[src/rtl/mem_pkg.sv]
// Shared definitions for the memory controller: default geometry and FSM states.
// Ports: none (package).
// Optional feature macro used by importers: MEM_PARITY_EN.
package mem_pkg;

  localparam int DATA_W_DEF = 8;
  localparam int ADDR_W_DEF = 5;

  typedef enum logic [2:0] {
    ST_IDLE = 3'd0,
    ST_RD   = 3'd1,
    ST_RESP = 3'd2,
    ST_WR   = 3'd3,
    ST_CLR  = 3'd4
  } state_e;

endpackage

[src/rtl/mem_ctrl_if.sv]
// Request/response bundle between a requester and mem_ctrl.
// Ports: req/wren/clr/address/data from master; q/valid/ack/busy/perr from slave.
// master = requester side, slave = controller side.
interface mem_ctrl_if #(
  parameter int DATA_W = 8,
  parameter int ADDR_W = 5
);
  logic              req;
  logic              wren;
  logic              clr;
  logic [ADDR_W-1:0] address;
  logic [DATA_W-1:0] data;
  logic [DATA_W-1:0] q;
  logic              valid;
  logic              ack;
  logic              busy;
  logic              perr;

  modport master (
    output req, wren, clr, address, data,
    input  q, valid, ack, busy, perr
  );

  modport slave (
    input  req, wren, clr, address, data,
    output q, valid, ack, busy, perr
  );
endinterface

[src/rtl/mem_array.sv]
// Single-port synchronous RAM: write and registered read share one address.
// Ports: clk_i, we_i, addr_i, wdata_i in; rdata_o out (read data one edge after addr_i).
// Contents are deliberately not reset; validity is tracked by the controller.
module mem_array #(
  parameter int WIDTH = 8,
  parameter int DEPTH = 32,
  localparam int AW   = $clog2(DEPTH)
) (
  input  logic             clk_i,
  input  logic             we_i,
  input  logic [AW-1:0]    addr_i,
  input  logic [WIDTH-1:0] wdata_i,
  output logic [WIDTH-1:0] rdata_o
);

  logic [WIDTH-1:0] mem_q [DEPTH];
  logic [WIDTH-1:0] rdata_q;

  always_ff @(posedge clk_i) begin
    if (we_i) begin
      mem_q[addr_i] <= wdata_i;
    end
    rdata_q <= mem_q[addr_i];
  end

  assign rdata_o = rdata_q;

endmodule

[src/rtl/mem_ctrl.sv]
// Memory controller: single read/write transactions plus a full-array clear sweep.
// Ports: clock, reset (async, active-high), bus (mem_ctrl_if.slave).
// Latency: write ack 1 cycle after acceptance, read ack 2 cycles, clear ack after DEPTH cycles.
// Optional MEM_PARITY_EN: stores an even-parity bit per word and reports mismatches on perr.
module mem_ctrl
  import mem_pkg::*;
#(
  parameter int DATA_W = DATA_W_DEF,
  parameter int ADDR_W = ADDR_W_DEF
) (
  input logic          clock,
  input logic          reset,
  mem_ctrl_if.slave    bus
);

  localparam int DEPTH = 2 ** ADDR_W;
`ifdef MEM_PARITY_EN
  localparam int MEM_W = DATA_W + 1;
`else
  localparam int MEM_W = DATA_W;
`endif
  localparam logic [ADDR_W-1:0] SWEEP_LAST = {ADDR_W{1'b1}};

  state_e            state_q, state_d;
  logic [ADDR_W-1:0] addr_q, addr_d;
  logic [DATA_W-1:0] data_q, data_d;
  logic [ADDR_W-1:0] sweep_q, sweep_d;
  logic [DEPTH-1:0]  vbits_q, vbits_d;
  logic [DATA_W-1:0] q_q, q_d;
  logic              valid_q, valid_d;
  logic              ack_q, ack_d;
`ifdef MEM_PARITY_EN
  logic              perr_q, perr_d;
`endif

  logic              mem_we;
  logic [ADDR_W-1:0] mem_addr;
  logic [MEM_W-1:0]  mem_wdata;
  logic [MEM_W-1:0]  mem_rdata;

  mem_array #(
    .WIDTH (MEM_W),
    .DEPTH (DEPTH)
  ) u_array (
    .clk_i   (clock),
    .we_i    (mem_we),
    .addr_i  (mem_addr),
    .wdata_i (mem_wdata),
    .rdata_o (mem_rdata)
  );

  // State register.
  always_ff @(posedge clock or posedge reset) begin
    if (reset) begin
      state_q <= ST_IDLE;
    end else begin
      state_q <= state_d;
    end
  end

  // Next state, array control and datapath next values.
  always_comb begin
    state_d   = state_q;
    addr_d    = addr_q;
    data_d    = data_q;
    sweep_d   = sweep_q;
    vbits_d   = vbits_q;
    q_d       = q_q;
    valid_d   = valid_q;
    ack_d     = 1'b0;
`ifdef MEM_PARITY_EN
    perr_d    = perr_q;
`endif
    mem_we    = 1'b0;
    mem_addr  = addr_q;
    mem_wdata = '0;

    case (state_q)
      ST_IDLE: begin
        // Clear has priority; a simultaneous req is dropped, not queued.
        if (bus.clr) begin
          sweep_d = '0;
          state_d = ST_CLR;
        end else if (bus.req) begin
          addr_d  = bus.address;
          data_d  = bus.data;
          state_d = bus.wren ? ST_WR : ST_RD;
        end
      end

      ST_RD: begin
        // Array read issued on addr_q; data lands for RESP.
        state_d = ST_RESP;
      end

      ST_RESP: begin
        // Unwritten words read as zero whatever the stale array holds.
        valid_d = vbits_q[addr_q];
        q_d     = vbits_q[addr_q] ? mem_rdata[DATA_W-1:0] : '0;
`ifdef MEM_PARITY_EN
        perr_d  = vbits_q[addr_q] & (^mem_rdata);
`endif
        ack_d   = 1'b1;
        state_d = ST_IDLE;
      end

      ST_WR: begin
        mem_we  = 1'b1;
`ifdef MEM_PARITY_EN
        mem_wdata = {^data_q, data_q};
`else
        mem_wdata = data_q;
`endif
        vbits_d[addr_q] = 1'b1;
        ack_d   = 1'b1;
        state_d = ST_IDLE;
      end

      ST_CLR: begin
        // All-zero word has even parity, so zero fill is parity-consistent.
        mem_we   = 1'b1;
        mem_addr = sweep_q;
        vbits_d[sweep_q] = 1'b0;
        if (sweep_q == SWEEP_LAST) begin
          ack_d   = 1'b1;
          state_d = ST_IDLE;
        end else begin
          sweep_d = sweep_q + 1'b1;
        end
      end

      default: begin
        state_d = ST_IDLE;
      end
    endcase
  end

  // Datapath and status registers.
  always_ff @(posedge clock or posedge reset) begin
    if (reset) begin
      addr_q  <= '0;
      data_q  <= '0;
      sweep_q <= '0;
      vbits_q <= '0;
      q_q     <= '0;
      valid_q <= 1'b0;
      ack_q   <= 1'b0;
`ifdef MEM_PARITY_EN
      perr_q  <= 1'b0;
`endif
    end else begin
      addr_q  <= addr_d;
      data_q  <= data_d;
      sweep_q <= sweep_d;
      vbits_q <= vbits_d;
      q_q     <= q_d;
      valid_q <= valid_d;
      ack_q   <= ack_d;
`ifdef MEM_PARITY_EN
      perr_q  <= perr_d;
`endif
    end
  end

  assign bus.q     = q_q;
  assign bus.valid = valid_q;
  assign bus.ack   = ack_q;
  assign bus.busy  = (state_q != ST_IDLE);
`ifdef MEM_PARITY_EN
  assign bus.perr  = perr_q;
`else
  assign bus.perr  = 1'b0;
`endif

endmodule
[src/flat_wrapper.sv]
// flat-port wrapper written by rule: the top's interface ports become plain ports
module mem_ctrl_flat import mem_pkg::*;
#(
  parameter int DATA_W = DATA_W_DEF,
  parameter int ADDR_W = ADDR_W_DEF
)
  (clock, reset, bus_req, bus_wren, bus_clr, bus_address, bus_data, bus_q, bus_valid, bus_ack, bus_busy, bus_perr);
  mem_ctrl_if #(.DATA_W(DATA_W), .ADDR_W(ADDR_W)) bus_i ();
  input logic clock;
  input logic reset;
  input wire logic [$bits(bus_i.req)-1:0] bus_req;
  input wire logic [$bits(bus_i.wren)-1:0] bus_wren;
  input wire logic [$bits(bus_i.clr)-1:0] bus_clr;
  input wire logic [$bits(bus_i.address)-1:0] bus_address;
  input wire logic [$bits(bus_i.data)-1:0] bus_data;
  output wire logic [$bits(bus_i.q)-1:0] bus_q;
  output wire logic [$bits(bus_i.valid)-1:0] bus_valid;
  output wire logic [$bits(bus_i.ack)-1:0] bus_ack;
  output wire logic [$bits(bus_i.busy)-1:0] bus_busy;
  output wire logic [$bits(bus_i.perr)-1:0] bus_perr;
  assign bus_i.req = bus_req;
  assign bus_i.wren = bus_wren;
  assign bus_i.clr = bus_clr;
  assign bus_i.address = bus_address;
  assign bus_i.data = bus_data;
  assign bus_q = bus_i.q;
  assign bus_valid = bus_i.valid;
  assign bus_ack = bus_i.ack;
  assign bus_busy = bus_i.busy;
  assign bus_perr = bus_i.perr;
  mem_ctrl #(.DATA_W(DATA_W), .ADDR_W(ADDR_W)) u_core (.clock(clock), .reset(reset), .bus(bus_i));
endmodule
[config.mk]
export PLATFORM = ihp-sg13g2
export DESIGN_NAME = mem_ctrl_flat
export DESIGN_NICKNAME = d
export VERILOG_FILES = /design/src/rtl/mem_pkg.sv /design/src/rtl/mem_ctrl_if.sv /design/src/rtl/mem_array.sv /design/src/rtl/mem_ctrl.sv /design/src/flat_wrapper.sv
export SDC_FILE = /design/constraint.sdc
export NUM_CORES = 1
export LEC_CHECK = 0
export ABC_AREA = 1
export BUFFER_PORTS_ARGS = -buffer_cell sg13g2_buf_1
export CORE_ASPECT_RATIO = 1.25
export CORE_UTILIZATION = 40
export CTS_BUF_LIST = sg13g2_buf_16
export CTS_CLUSTER_DIAMETER = 40
export DETAILED_ROUTE_END_ITERATION = 8
export SETUP_SLACK_MARGIN = 0.1
export SYNTH_ARGS = -nofsm -noshare
export SYNTH_HDL_FRONTEND = slang
export SYNTH_HIERARCHICAL = 1
export SYNTH_SLANG_ARGS = --single-unit
[constraint.sdc]
create_clock -name clock -period 3.31 [get_ports clock]
set_input_delay 0 -clock clock [delete_from_list [all_inputs] [get_ports clock]]
set_output_delay 0 -clock clock [all_outputs]
set_load 0.02 [all_outputs]
### After elaboration in Yosys (flattened, before gate mapping)

Memories as Yosys holds them, arrays and structs flattened. A register that Yosys moved wholly into a read port is not among the register bits.
Index checks and enable logic that the tools add are counted.

* $add $sub $neg: 1
* order comparisons: 4
* eq/ne operators: 9
* mux-type cells: 23
* bitwise gates (word level): 4
* reductions and logical operators: 11

Operators by type and width (count)
* $pmux W32 S2: 1
* $and A32 B32 Y32: 1
* $not A32 Y32: 1
* $or A32 B32 Y32: 1
* $mux W8: 2
* $mux W5: 3
* $lt A5 B6 Y1 const B: 2
* $demux W1 S5: 2
* $ge A5 B1 Y1 const B: 2
* $pmux W5 S2: 1
* $mux W3: 3
* $pmux W3 S3: 1
* $mux W1: 7
* $eq A3 B2 Y1 const B: 2
* $reduce_and A3 Y1: 2
* $add A5 B1 Y5 const B: 1
* $bmux W1 S5: 1
* $eq A5 B5 Y1 const B: 1
* $ne A2 B2 Y1 const B: 2
* $reduce_bool A2 Y1: 2
* $reduce_or A2 Y1: 2
* $eq A3 B1 Y1 const B: 1
* $eq A3 B3 Y1 const B: 1
* $logic_not A3 Y1: 1
* 8 further kinds: 9

* register bits after elaboration: 63
* bits in writable memories: 256
* input port bits: 18
* output and inout port bits: 12
* word-level logic and storage cells: 61
* memories: 1

Memories
* u_core.u_array.mem_q: words 32, bits a word 8, rd ports 1, clocked after Yosys merged registers in 1, wr ports 1, line mem_array.sv:16 `logic [WIDTH-1:0] mem_q [DEPTH];`

### Longest topological paths before layout

Gate-level depths: netlist (run 1).

* depth after elaboration: 7
* depth in mapped cells: 17
* depth with buffers taken out: 14

### By module

Netlist (run 1), hierarchy kept.

Modules (own cells, without submodules)
* mem_array: instances 1, cells an instance 1507, area an instance 23687.0 sq um, sequential area each 12933.0 sq um
* mem_ctrl: instances 1, cells an instance 386, area an instance 5775.2 sq um, sequential area each 3086.3 sq um

### Worst setup path before layout (run 1)

No wires, ideal clock.

* kind: register to register
* start point: reg u_core.state_q[0]
* end point: mem u_core.u_array.mem_q[13][3]
* library setup time: 0.128 ns
* arrival: 1.441 ns
* required time: 3.182 ns
* path slack: 1.741 ns
* cell stages (with the launch flop): 14
* path buffers: 6
* period minus slack after synthesis: 1.569 ns
* cell sequence: dfrbpq_1 -> nor3_2 -> buf_8 -> inv_4 -> buf_2 -> a21oi_1 -> buf_8 -> nand2_2 -> buf_8 -> nor2_2 -> buf_8 -> nand2_2 -> buf_4 -> o21ai_1

* elaborated cells between the ends (all ways): 8
* classes of those cells: eq/ne: 2; mux: 5; reduce/logical: 1

RTL lines
* start: declaration: line mem_ctrl.sv:24 `state_e state_q, state_d;`
* start signal: assignment: line mem_ctrl.sv:57 `state_q <= state_d;`
* $eq A3 B3 Y1: line mem_ctrl.sv:78 `case (state_q)`
* $mux W5: line mem_ctrl.sv:78
* net u_core.mem_addr[0]: line mem_ctrl.sv:37 `logic [ADDR_W-1:0] mem_addr;`
* end: declaration: line mem_array.sv:16

The timed path passes the listed nets, and every way through them passes these cells.

### Worst setup path in the final report (run 1)

* start point: reg u_core.state_q[0]
* end point: reg u_core.u_array.rdata_q[5] (netlist: u_core/u_array/rdata_o[5]) (read register of u_core.u_array.mem_q)

* cells in the longest elaborated chain, start to end: 2

RTL lines
* $eq A3 B3 Y1: line mem_ctrl.sv:78
* $mux W5: line mem_ctrl.sv:78
* net u_core.mem_addr[0]: line mem_ctrl.sv:37
* end: declaration: line mem_array.sv:17 `logic [WIDTH-1:0] rdata_q;`

The timed path passes the listed nets, and every way through them passes these cells.
A chain may end at the register's enable or synchronous reset.

==> run summary, run 1 <==
status: complete, no violations
HP Class: in -> reg
final instance area: 0.0352 sq mm
io pins: 30
final antenna diode count: 0
synth unique cells: 23
Port Buffer Count: 28
CTS Buf Count: 65
Avg Inst Size Synth: 15.6 sq um
Critical Path Source Type: flip-flop
grt total ovfl: 0
Root Driver: buf_16
CTS tree: built
Routed WL: 58300 um
crit path DAT: 2560 ps
Pleak: 2510 nW
largest net degree at the start of global routing: 9
crit-path max FO: 8
unrepaired setup endpoints after global routing: no
routed via count: 13368
std cell rows: 79
pins over their slew limit: 0
core area: 0.0724 sq mm
highest clock rate: 0.415 GHz
Clk Latency, worst-skew pair: 280 ps
vias in the first global route: 13318
CTS Buffer Depth: 3
Tot GR Track Use: 8.09%
Worst EP required: 3460 ps
H-tree levels: 3
Worst slew margin: 78.7%
CP Class: reg -> reg
Initial Util: 40.7%
commonest cells after routing, fill and taps aside: nand2_1 (495), o21ai_1 (336), dfrbpq_1 (327)
Via density: 5.64
endpoints failing setup: 0
final design utilization: 48.6%
initial antenna violation count: 0
fin crit share: 72.8%
Die Y-Extent: 338 um
share of layout cells above drive strength 1: 6.84%
Final Skew: 10.3 ps
pins over their fanout limit: 0
DRT Pass-1 Iters: 5
clock sink count: 327
Syn. warnings: 5
DR WL/cell: 24.6 um
Worst Max-Slew Pin Slew: 534 ps
Mapped Cells: 1893
Reg2Reg Setup Slack: 900 ps
maxcap violations: 0
CTS clk-pin slew, worst paths: 20 ps
final setup TNS: 0 ps
gpl congestion: 0.463
Die Span X: 278 um
minimum clock period: 2410 ps
Area Growth Syn to Fin: 19.5%
DRC Markers: 0
placed inst area: 0.0314 sq mm
most common cell after layout, fill and taps aside: nand2_1
Max VDD drop: 0.0114 V
drt first-iter violations: 872
post-route ant nets: 0
tap cells: 0
setup bufs post-CTS: 0
first-pass GRT wire length: 90100 um
Synth Register Bits: 327
Synth Cell Area: 0.0295 sq mm
# fillers: 4238
crit path capture type: flip-flop
Final Hold Viols: 0
Nets: 2349
die area: 0.0940 sq mm
Cell Pwr Density: 363 mW/mm^2
hpwl dp: 44300 um
register area share after synthesis: 54.4%
where the power goes:
group          internal (mW)  switching (mW)
sequential              5.74           0.113
combinational          0.492            1.75
clock                   3.25            1.43
total                   9.48            3.29
area by class of cell:
cell class / count / area (sq um) / share of cell area (%)
Sequential cell: 327 / 16000 / 45.5
Clock inverter: 32 / 245 / 0.696
Clock buffer: 73 / 3310 / 9.41
Tie cell: 265 / 1920 / 5.46
Multi-Input combinational cell: 1399 / 11600 / 33.1
Inverter: 60 / 354 / 1.01
Timing Repair Buffer: 213 / 1700 / 4.84
Yosys cell counts, drive strengths merged:
cell type	instances	area (sq um)
a21oi	13	118
nand2	541	4090
nand2b	2	18.1
nor2b	268	2430
inv	60	354
o21ai	336	3050
nor3	31	347
a22oi	2	21.7
nand3	21	191
buf	105	1430
tiehi	1	7.26
nor2	182	1340
tielo	1	7.26
a21o	3	38.1
dfrbpq	327	16000
sequential cells by signal, summed over array words and instances, names as in the netlist:
name and flops:
u_core/addr_q 5, u_core/bus.ack 1, u_core/bus.q 8, u_core/bus.valid 1, u_core/data_q 8, u_core/state_q 3
u_core/sweep_q 5, u_core/u_array/mem_q 256, u_core/u_array/rdata_o 8, u_core/vbits_q 32
through the flow:
step / power, mW / instances / worst slack, ps / hold WS, ps
6_report: 12.8 / 2369 / 902 / 64.8
4_1_cts: 12.8 / 2369 / 898 / 25.0
3_5_place_dp: 8.10 / 2247 / 928 / 165
2_1_floorplan: 7.68 / 2156 / 1740 / 92.7
5_1_grt: 13.2 / 2369 / 633 / 67.9
3_3_place_gp: 8.06 / 2247 / 966 / 168
path summary, 6_finish.rpt:
kind                                       startpoint                    endpoint  cells past startpoint
setup / recovery                    u_core/state_q[0]   u_core/u_array/rdata_o[5]                     16
hold / removal                                bus_req           u_core/state_q[0]                      3
setup reg to reg                    u_core/state_q[0]   u_core/u_array/rdata_o[5]                     16
hold reg to reg            u_core/u_array/mem_q[1][6]  u_core/u_array/mem_q[1][6]                      2
max in group asynchronous                       reset          u_core/vbits_q[26]                      4
min in group asynchronous                       reset              u_core/bus.ack                      2
repair_timing:
action | 4_1_cts | 5_1_grt
endpoints found under the hold margin | 16 | 0
hold buffers | 17 | 0
resized for setup | 0 | 0
setup endpoints to repair | 0 | 0
routing by layer:
metal / vias to the layer above / GRT usage (%) / wire [um]
Metal5: - / 0 / 0
Metal1: 6952 / - / -
Metal2: 6118 / 20.6 / 31800
Metal3: 298 / 12.4 / 24400
Metal4: 0 / 0.0943 / 2140
cells by family after synthesis:
family | share of synthesized area, %
AOI/OAI and AO/OA | 10.9
buffers and inverters | 6.07
DFF | 54.4
other | 0.0493
and+or+nand+nor | 28.6
worst max-delay path, cell delays in order, from the launching register on:
cell,delay (ps)
dfrbpq_1,220
nor3_2,240
inv_4,80
nor2_1,170
a21oi_1,160
nand2_2,170
buf_1,210
buf_1,210
buf_1,200
buf_1,190
nor2b_1,60
nor2_1,70
nand2_1,60
nand2_1,50
nand2_1,60
nor2_1,70
nand2_1,60
Note: power is estimated with default switching activity, not from simulation.
==> run 2, diff against run 1 <==
clock period = 2 ns   (was 3.31 ns; I/O delays follow)
==> run summary, run 2 (same netlist as run 1, synthesis figures left out) <==
status: complete, but fails checks
failing checks: max-fanout violations
Final Hold Viols: 0
Final Skew: 14.2 ps
DRT Pass-1 Iters: 5
CP max stage cell: dfrbpq_2
worst slack, placed: 82.9 ps
io pins: 30
final setup TNS: 0 ps
Root Driver: buf_16
Worst Max-Slew Pin Slew: 450 ps
drt first-iter violations: 850
crit-path max cell delay: 200 ps
final antenna diode count: 0
highest clock rate: 0.560 GHz
CTS Buf Count: 78
CP Class: reg -> reg
pins over their slew limit: 0
CTS Buffer Depth: 3
tap cells: 0
Biggest register: u_core/u_array/mem_q
endpoints failing setup: 0
Pleak: 2460 nW
setup slack after layout: 213 ps
H-tree levels: 4
routed via count: 13695
core area: 0.0724 sq mm
grt total ovfl: 0
pins over their fanout limit: 1
max reg flops: 256
DRC Markers: 0
largest net degree at the start of global routing: 17
Die Span X: 278 um
Nets: 2417
clock sink count: 327
CP Cell Sequence: inv_2, nor3_2, nand2_1, o21ai_1, inv_1, nand2_2, buf_4, buf_2, buf_2, nor2b_1, nor2_1, nand2_1, nand2_1, nand2_1, nor2_2, nand2_1
hpwl dp: 45100 um
minimum clock period: 1790 ps
Via density: 5.62
first-pass GRT wire length: 92100 um
fin crit share: 89.4%
Initial Util: 40.7%
post-route ant nets: 0
crit path capture type: flip-flop
crit-path max FO: 7
initial antenna violation count: 0
CTS tree: built
gpl congestion: 0.449
crit path DAT: 1980 ps
unrepaired setup endpoints after global routing: yes
final hold slack: 88.9 ps
Routed WL: 60500 um
Worst slew margin: 82.1%
Port Buffer Count: 28
Clk Latency, worst-skew pair: 320 ps
Cell Pwr Density: 629 mW/mm^2
Top Registers: u_core/u_array/mem_q: 256 flops, u_core/vbits_q: 32 flops
Worst EP required: 2190 ps
CTS clk-pin slew, worst paths: 20 ps
vias in the first global route: 13340
die area: 0.0940 sq mm
maxcap violations: 0
most common cell after layout, fill and taps aside: nand2_1
Critical Path Source Type: flip-flop
Area Growth Syn to Fin: 24.2%
share of layout cells above drive strength 1: 10.8%
most frequent CP cell: nand2_1
Tot GR Track Use: 8.39%
HP Class: in -> reg
Max VDD drop: 0.0138 V
DR WL/cell: 24.8 um
std cell rows: 79
Die Y-Extent: 338 um
commonest cells after routing, fill and taps aside: nand2_1 (489), o21ai_1 (336), dfrbpq_1 (326)
==> run 2: cell types whose count changed in the layout (fill, tap and decap cells not counted), moves of 3 or more <==
cell,delta
nand2_2,+6
buf_16,+13
inv_2,-3
buf_1,-17
nand2_1,-6
nor2_1,-6
buf_8,+8
buf_2,+50
nor2_2,+6
inv_4,+4
buf_4,+13
==> run 2: routing by layer <==
metal | up-vias | global-route usage (%) | wire length, um | part of all wire, %
Metal1 | 7099 | - | - | -
Metal3 | 361 | 12.6 | 24700 | 41
Metal4 | 2 | 0.108 | 2720 | 4.5
Metal5 | - | 0 | 1 | 0.0017
Metal2 | 6233 | 21.7 | 33100 | 55
==> run 2: cell type report <==
cell class | instances | area [sq um]
Clock inverter | 32 | 259
Multi-Input combinational cell | 1399 | 11700
Fill cell | 4119 | 35800
Timing Repair Buffer | 268 | 2430
Clock buffer | 86 | 3900
Tie cell | 265 | 1920
Inverter | 60 | 356
Sequential cell | 327 | 16000
==> run 2: critical path: cells and delay by family, from the launching register on <==
family	cells	cell delay, ps
compound gates	1	120
buf+inv	5	540
flops	1	200
simple gates	10	800
==> run 2: metrics by stage <==
stage	utilization, %	cells	area, sq um	power (mW)
6_report	50.5	2437	36600	23.0
5_1_grt	50.5	2437	36600	23.8
4_1_cts	50.2	2423	36400	22.9
3_5_place_dp	44.1	2287	31900	13.9
3_3_place_gp	44.1	2287	31900	13.9
2_1_floorplan	-	2156	31400	12.7
==> run 2: what timing repair did <==
action	in CTS	in global routing
resized for setup	1	39
setup endpoints to repair	3	230
hold endpoints to repair	17	0
pin swaps	0	5
hold buffers	18	0
setup buffers	0	14
==> run 2: final timing paths <==
path / slack, ps / to / depth (start not counted) / start
worst max-delay path: 210 / u_core/u_array/rdata_o[5] / 16 / u_core/state_q[2]
worst min-delay path: 90 / u_core/data_q[2] / 5 / bus_req
worst max register to register: 210 / u_core/u_array/rdata_o[5] / 16 / u_core/state_q[2]
worst min register to register: 280 / u_core/u_array/mem_q[1][1] / 2 / u_core/u_array/mem_q[1][1]
max in group asynchronous: 1040 / u_core/state_q[2] / 5 / reset
min in group asynchronous: 410 / u_core/bus.q[7] / 3 / reset
==> run 2: where the power goes <==
group | total (mW) | switching (mW) | internal, mW
Clock | 8.90 | 2.57 | 6.33
Combinational | 4.43 | 3.06 | 1.36
Sequential | 9.70 | 0.191 | 9.50
==> run 3, diff against run 2 <==
SYNTH_HIERARCHICAL = default   (was 1)
==> run summary, run 3 <==
status: complete, but fails checks
failing checks: max-fanout violations
HP Class: in -> reg
r2r endpoint: u_core.u_array.mem_q[13][3]
pins over their slew limit: 0
non-filler instance count after layout: 2485
Initial Util: 40.8%
Area Growth Syn to Fin: 24.3%
Hold Path Origin: bus_req
area fraction of the dominant cell type after synthesis: 54.2%
Die Y-Extent: 339 um
Hold EP: u_core.addr_q[1]
H-tree levels: 4
highest clock rate: 0.569 GHz
Via density: 5.70
Metal3 wire length: 25300 um
clock share of power: 38.9%
minimum clock period: 1760 ps
Metal2 WL: 34700 um
endpoints failing setup: 0
most frequent cell after synthesis: nand2_1
Avg Inst Size Synth: 15.2 sq um
Synth area leaders: dfrbpq_1 (54%), nand2_1 (12%), o21ai_1 (10%)
initial antenna violation count: 0
tap cells: 0
die area: 0.0942 sq mm
hpwl dp: 46600 um
grt total ovfl: 0
final antenna diode count: 0
Reg2Reg Setup Slack: 240 ps
crit-path max FO: 8
io pins: 30
crit path capture type: flip-flop
Final Hold Viols: 0
DRT Pass-1 Iters: 5
Synth Cell Area: 0.0295 sq mm
CTS clk-pin slew, worst paths: 20 ps
Port Buffer Count: 28
register area share after synthesis: 54.2%
maxcap violations: 0
CTS tree: built
Clk Latency, worst-skew pair: 320 ps
CTS Buffer Depth: 3
commonest cells after routing, fill and taps aside: nand2_1 (505), o21ai_1 (329), dfrbpq_1 (327)
synth cell count leaders: nand2_1 (507), o21ai_1 (329), dfrbpq_1 (327)
final setup TNS: 0 ps
first-pass GRT wire length: 96000 um
Mapped Cells: 1937
Worst Max-Slew Pin Slew: 520 ps
core area: 0.0724 sq mm
Biggest register: u_core.u_array.mem_q
Nets: 2460
fin crit share: 87.9%
Worst slew margin: 79.3%
Tot GR Track Use: 8.76%
Max VDD drop: 0.0209 V
std cell rows: 79
Pleak: 2440 nW
Most used DFF post-synth: dfrbpq_1
Final Skew: 14.5 ps
post-route ant nets: 0
switching part of the total: 26.2%
Worst Hold Depth: 4
CP Class: reg -> reg
Combinational Power Share: 19.0%
max reg flops: 256
# fillers: 4177
unrepaired setup endpoints after global routing: yes
CTS Buf Count: 78
Top Registers: u_core.u_array.mem_q: 256 flops, u_core.vbits_q: 32 flops
vias in the first global route: 13711
most common cell after layout, fill and taps aside: nand2_1
Syn. warnings: 1
wire length on Metal4: 3180 um
crit path DAT: 1920 ps
largest area contributor in the netlist: dfrbpq_1
Routed WL: 63200 um
Register-to-Register Path Depth: 11
gpl congestion: 0.454
Die Span X: 278 um
share of layout cells above drive strength 1: 8.97%
synth unique cells: 27
Root Driver: buf_16
clock sink count: 327
Worst EP required: 2160 ps
Reg power frac: 42.1%
largest net degree at the start of global routing: 17
DR WL/cell: 25.4 um
reg2reg start: u_core.state_q[0]
Cell Pwr Density: 629 mW/mm^2
Inst Count DP: 2317
DRC Markers: 0
routed via count: 14162
cell-internal power: 17.0 mW
Synth Register Bits: 327
Critical Path Source Type: flip-flop
drt first-iter violations: 990
pins over their fanout limit: 1
Psw: 6.04 mW
[run 3: power groups by stage]
stage / clock network [mW] / logic [mW] / registers, mW
5_1_grt: 9.32 / 4.78 / 9.76
3_5_place_dp: 0 / 3.95 / 9.80
4_1_cts: 9.02 / 4.03 / 9.73
2_1_floorplan: 0 / 2.92 / 9.68
3_3_place_gp: 0 / 3.93 / 9.78
6_report: 8.98 / 4.38 / 9.73
[run 3: timing repair]
item,4_1_cts,5_1_grt
setup buffers,0,26
pin swaps,0,8
gates resized for setup,2,35
hold buffers,19,0
hold endpoints to repair,21,0
setup endpoints to repair,2,190
[run 3: area by class of cell]
class | count | area, sq um | share of cell area [%]
repair buffers | 285 | 2470 | 6.73
clock buffers | 86 | 3900 | 10.6
inverters | 124 | 693 | 1.89
tie cells | 265 | 1920 | 5.24
multi-input cells | 1361 | 11400 | 31.1
flip-flops and latches | 327 | 16000 | 43.6
clock inverters | 37 | 298 | 0.811
[run 3: cell families (layout without fill, tap and decap cells)]
kind of cell | Yosys count | count (layout) | synth area share (%)
compound gates | 360 | 360 | 11.2
buf+inv | 247 | 532 | 7.17
flops | 327 | 327 | 54.2
mux | 10 | 10 | 0.614
other cells | 2 | 265 | 0.0492
simple gates | 991 | 991 | 26.7
[run 3: worst max-delay path by stage]
stage                      start                          end  slack (ps)
2_1_floorplan  u_core.state_q[0]   u_core.u_array.mem_q[0][7]         550
3_3_place_gp   u_core.state_q[0]    u_core.u_array.rdata_o[7]         120
3_5_place_dp   u_core.state_q[0]    u_core.u_array.rdata_o[7]         130
4_1_cts        u_core.state_q[0]    u_core.u_array.rdata_o[0]         140
5_1_grt        u_core.state_q[0]    u_core.u_array.rdata_o[0]          80
6_report       u_core.state_q[0]  u_core.u_array.mem_q[13][3]         240
[run 3: metal layers]
metal | vias to the layer above | part of all wire (%) | track usage (%)
Metal1 | 7246 | - | -
Metal2 | 6470 | 55 | 23.0
Metal3 | 446 | 40 | 12.6
Metal4 | 0 | 5.0 | 0.430
Metal5 | - | 0 | 0
[run 3: worst max-delay path: stages (launching register included)]
cell and delay (ps):
dfrbpq_1 200, nor2_2 120, nand2_2 130, buf_2 130
inv_4 40, o21ai_1 130, buf_2 150, nor3_2 180
buf_4 180, nand2_2 70, buf_1 150, o21ai_1 130
[run 3: through the flow]
| step | hold slack, ps | power (mW) | worst slack (ps) | util, % | instance area (sq um) |
|---|---|---|---|---|---|
| after floorplan | 99.4 | 12.6 | 548 | - | 31400 |
| after CTS | 65.5 | 22.8 | 142 | 50.2 | 36400 |
| after global placement | 180 | 13.7 | 117 | 44.0 | 31900 |
| after global routing | 100 | 23.9 | 77.0 | 50.7 | 36700 |
| after detailed placement | 169 | 13.7 | 126 | 44.0 | 31900 |
| final | 108 | 23.1 | 242 | 50.7 | 36700 |
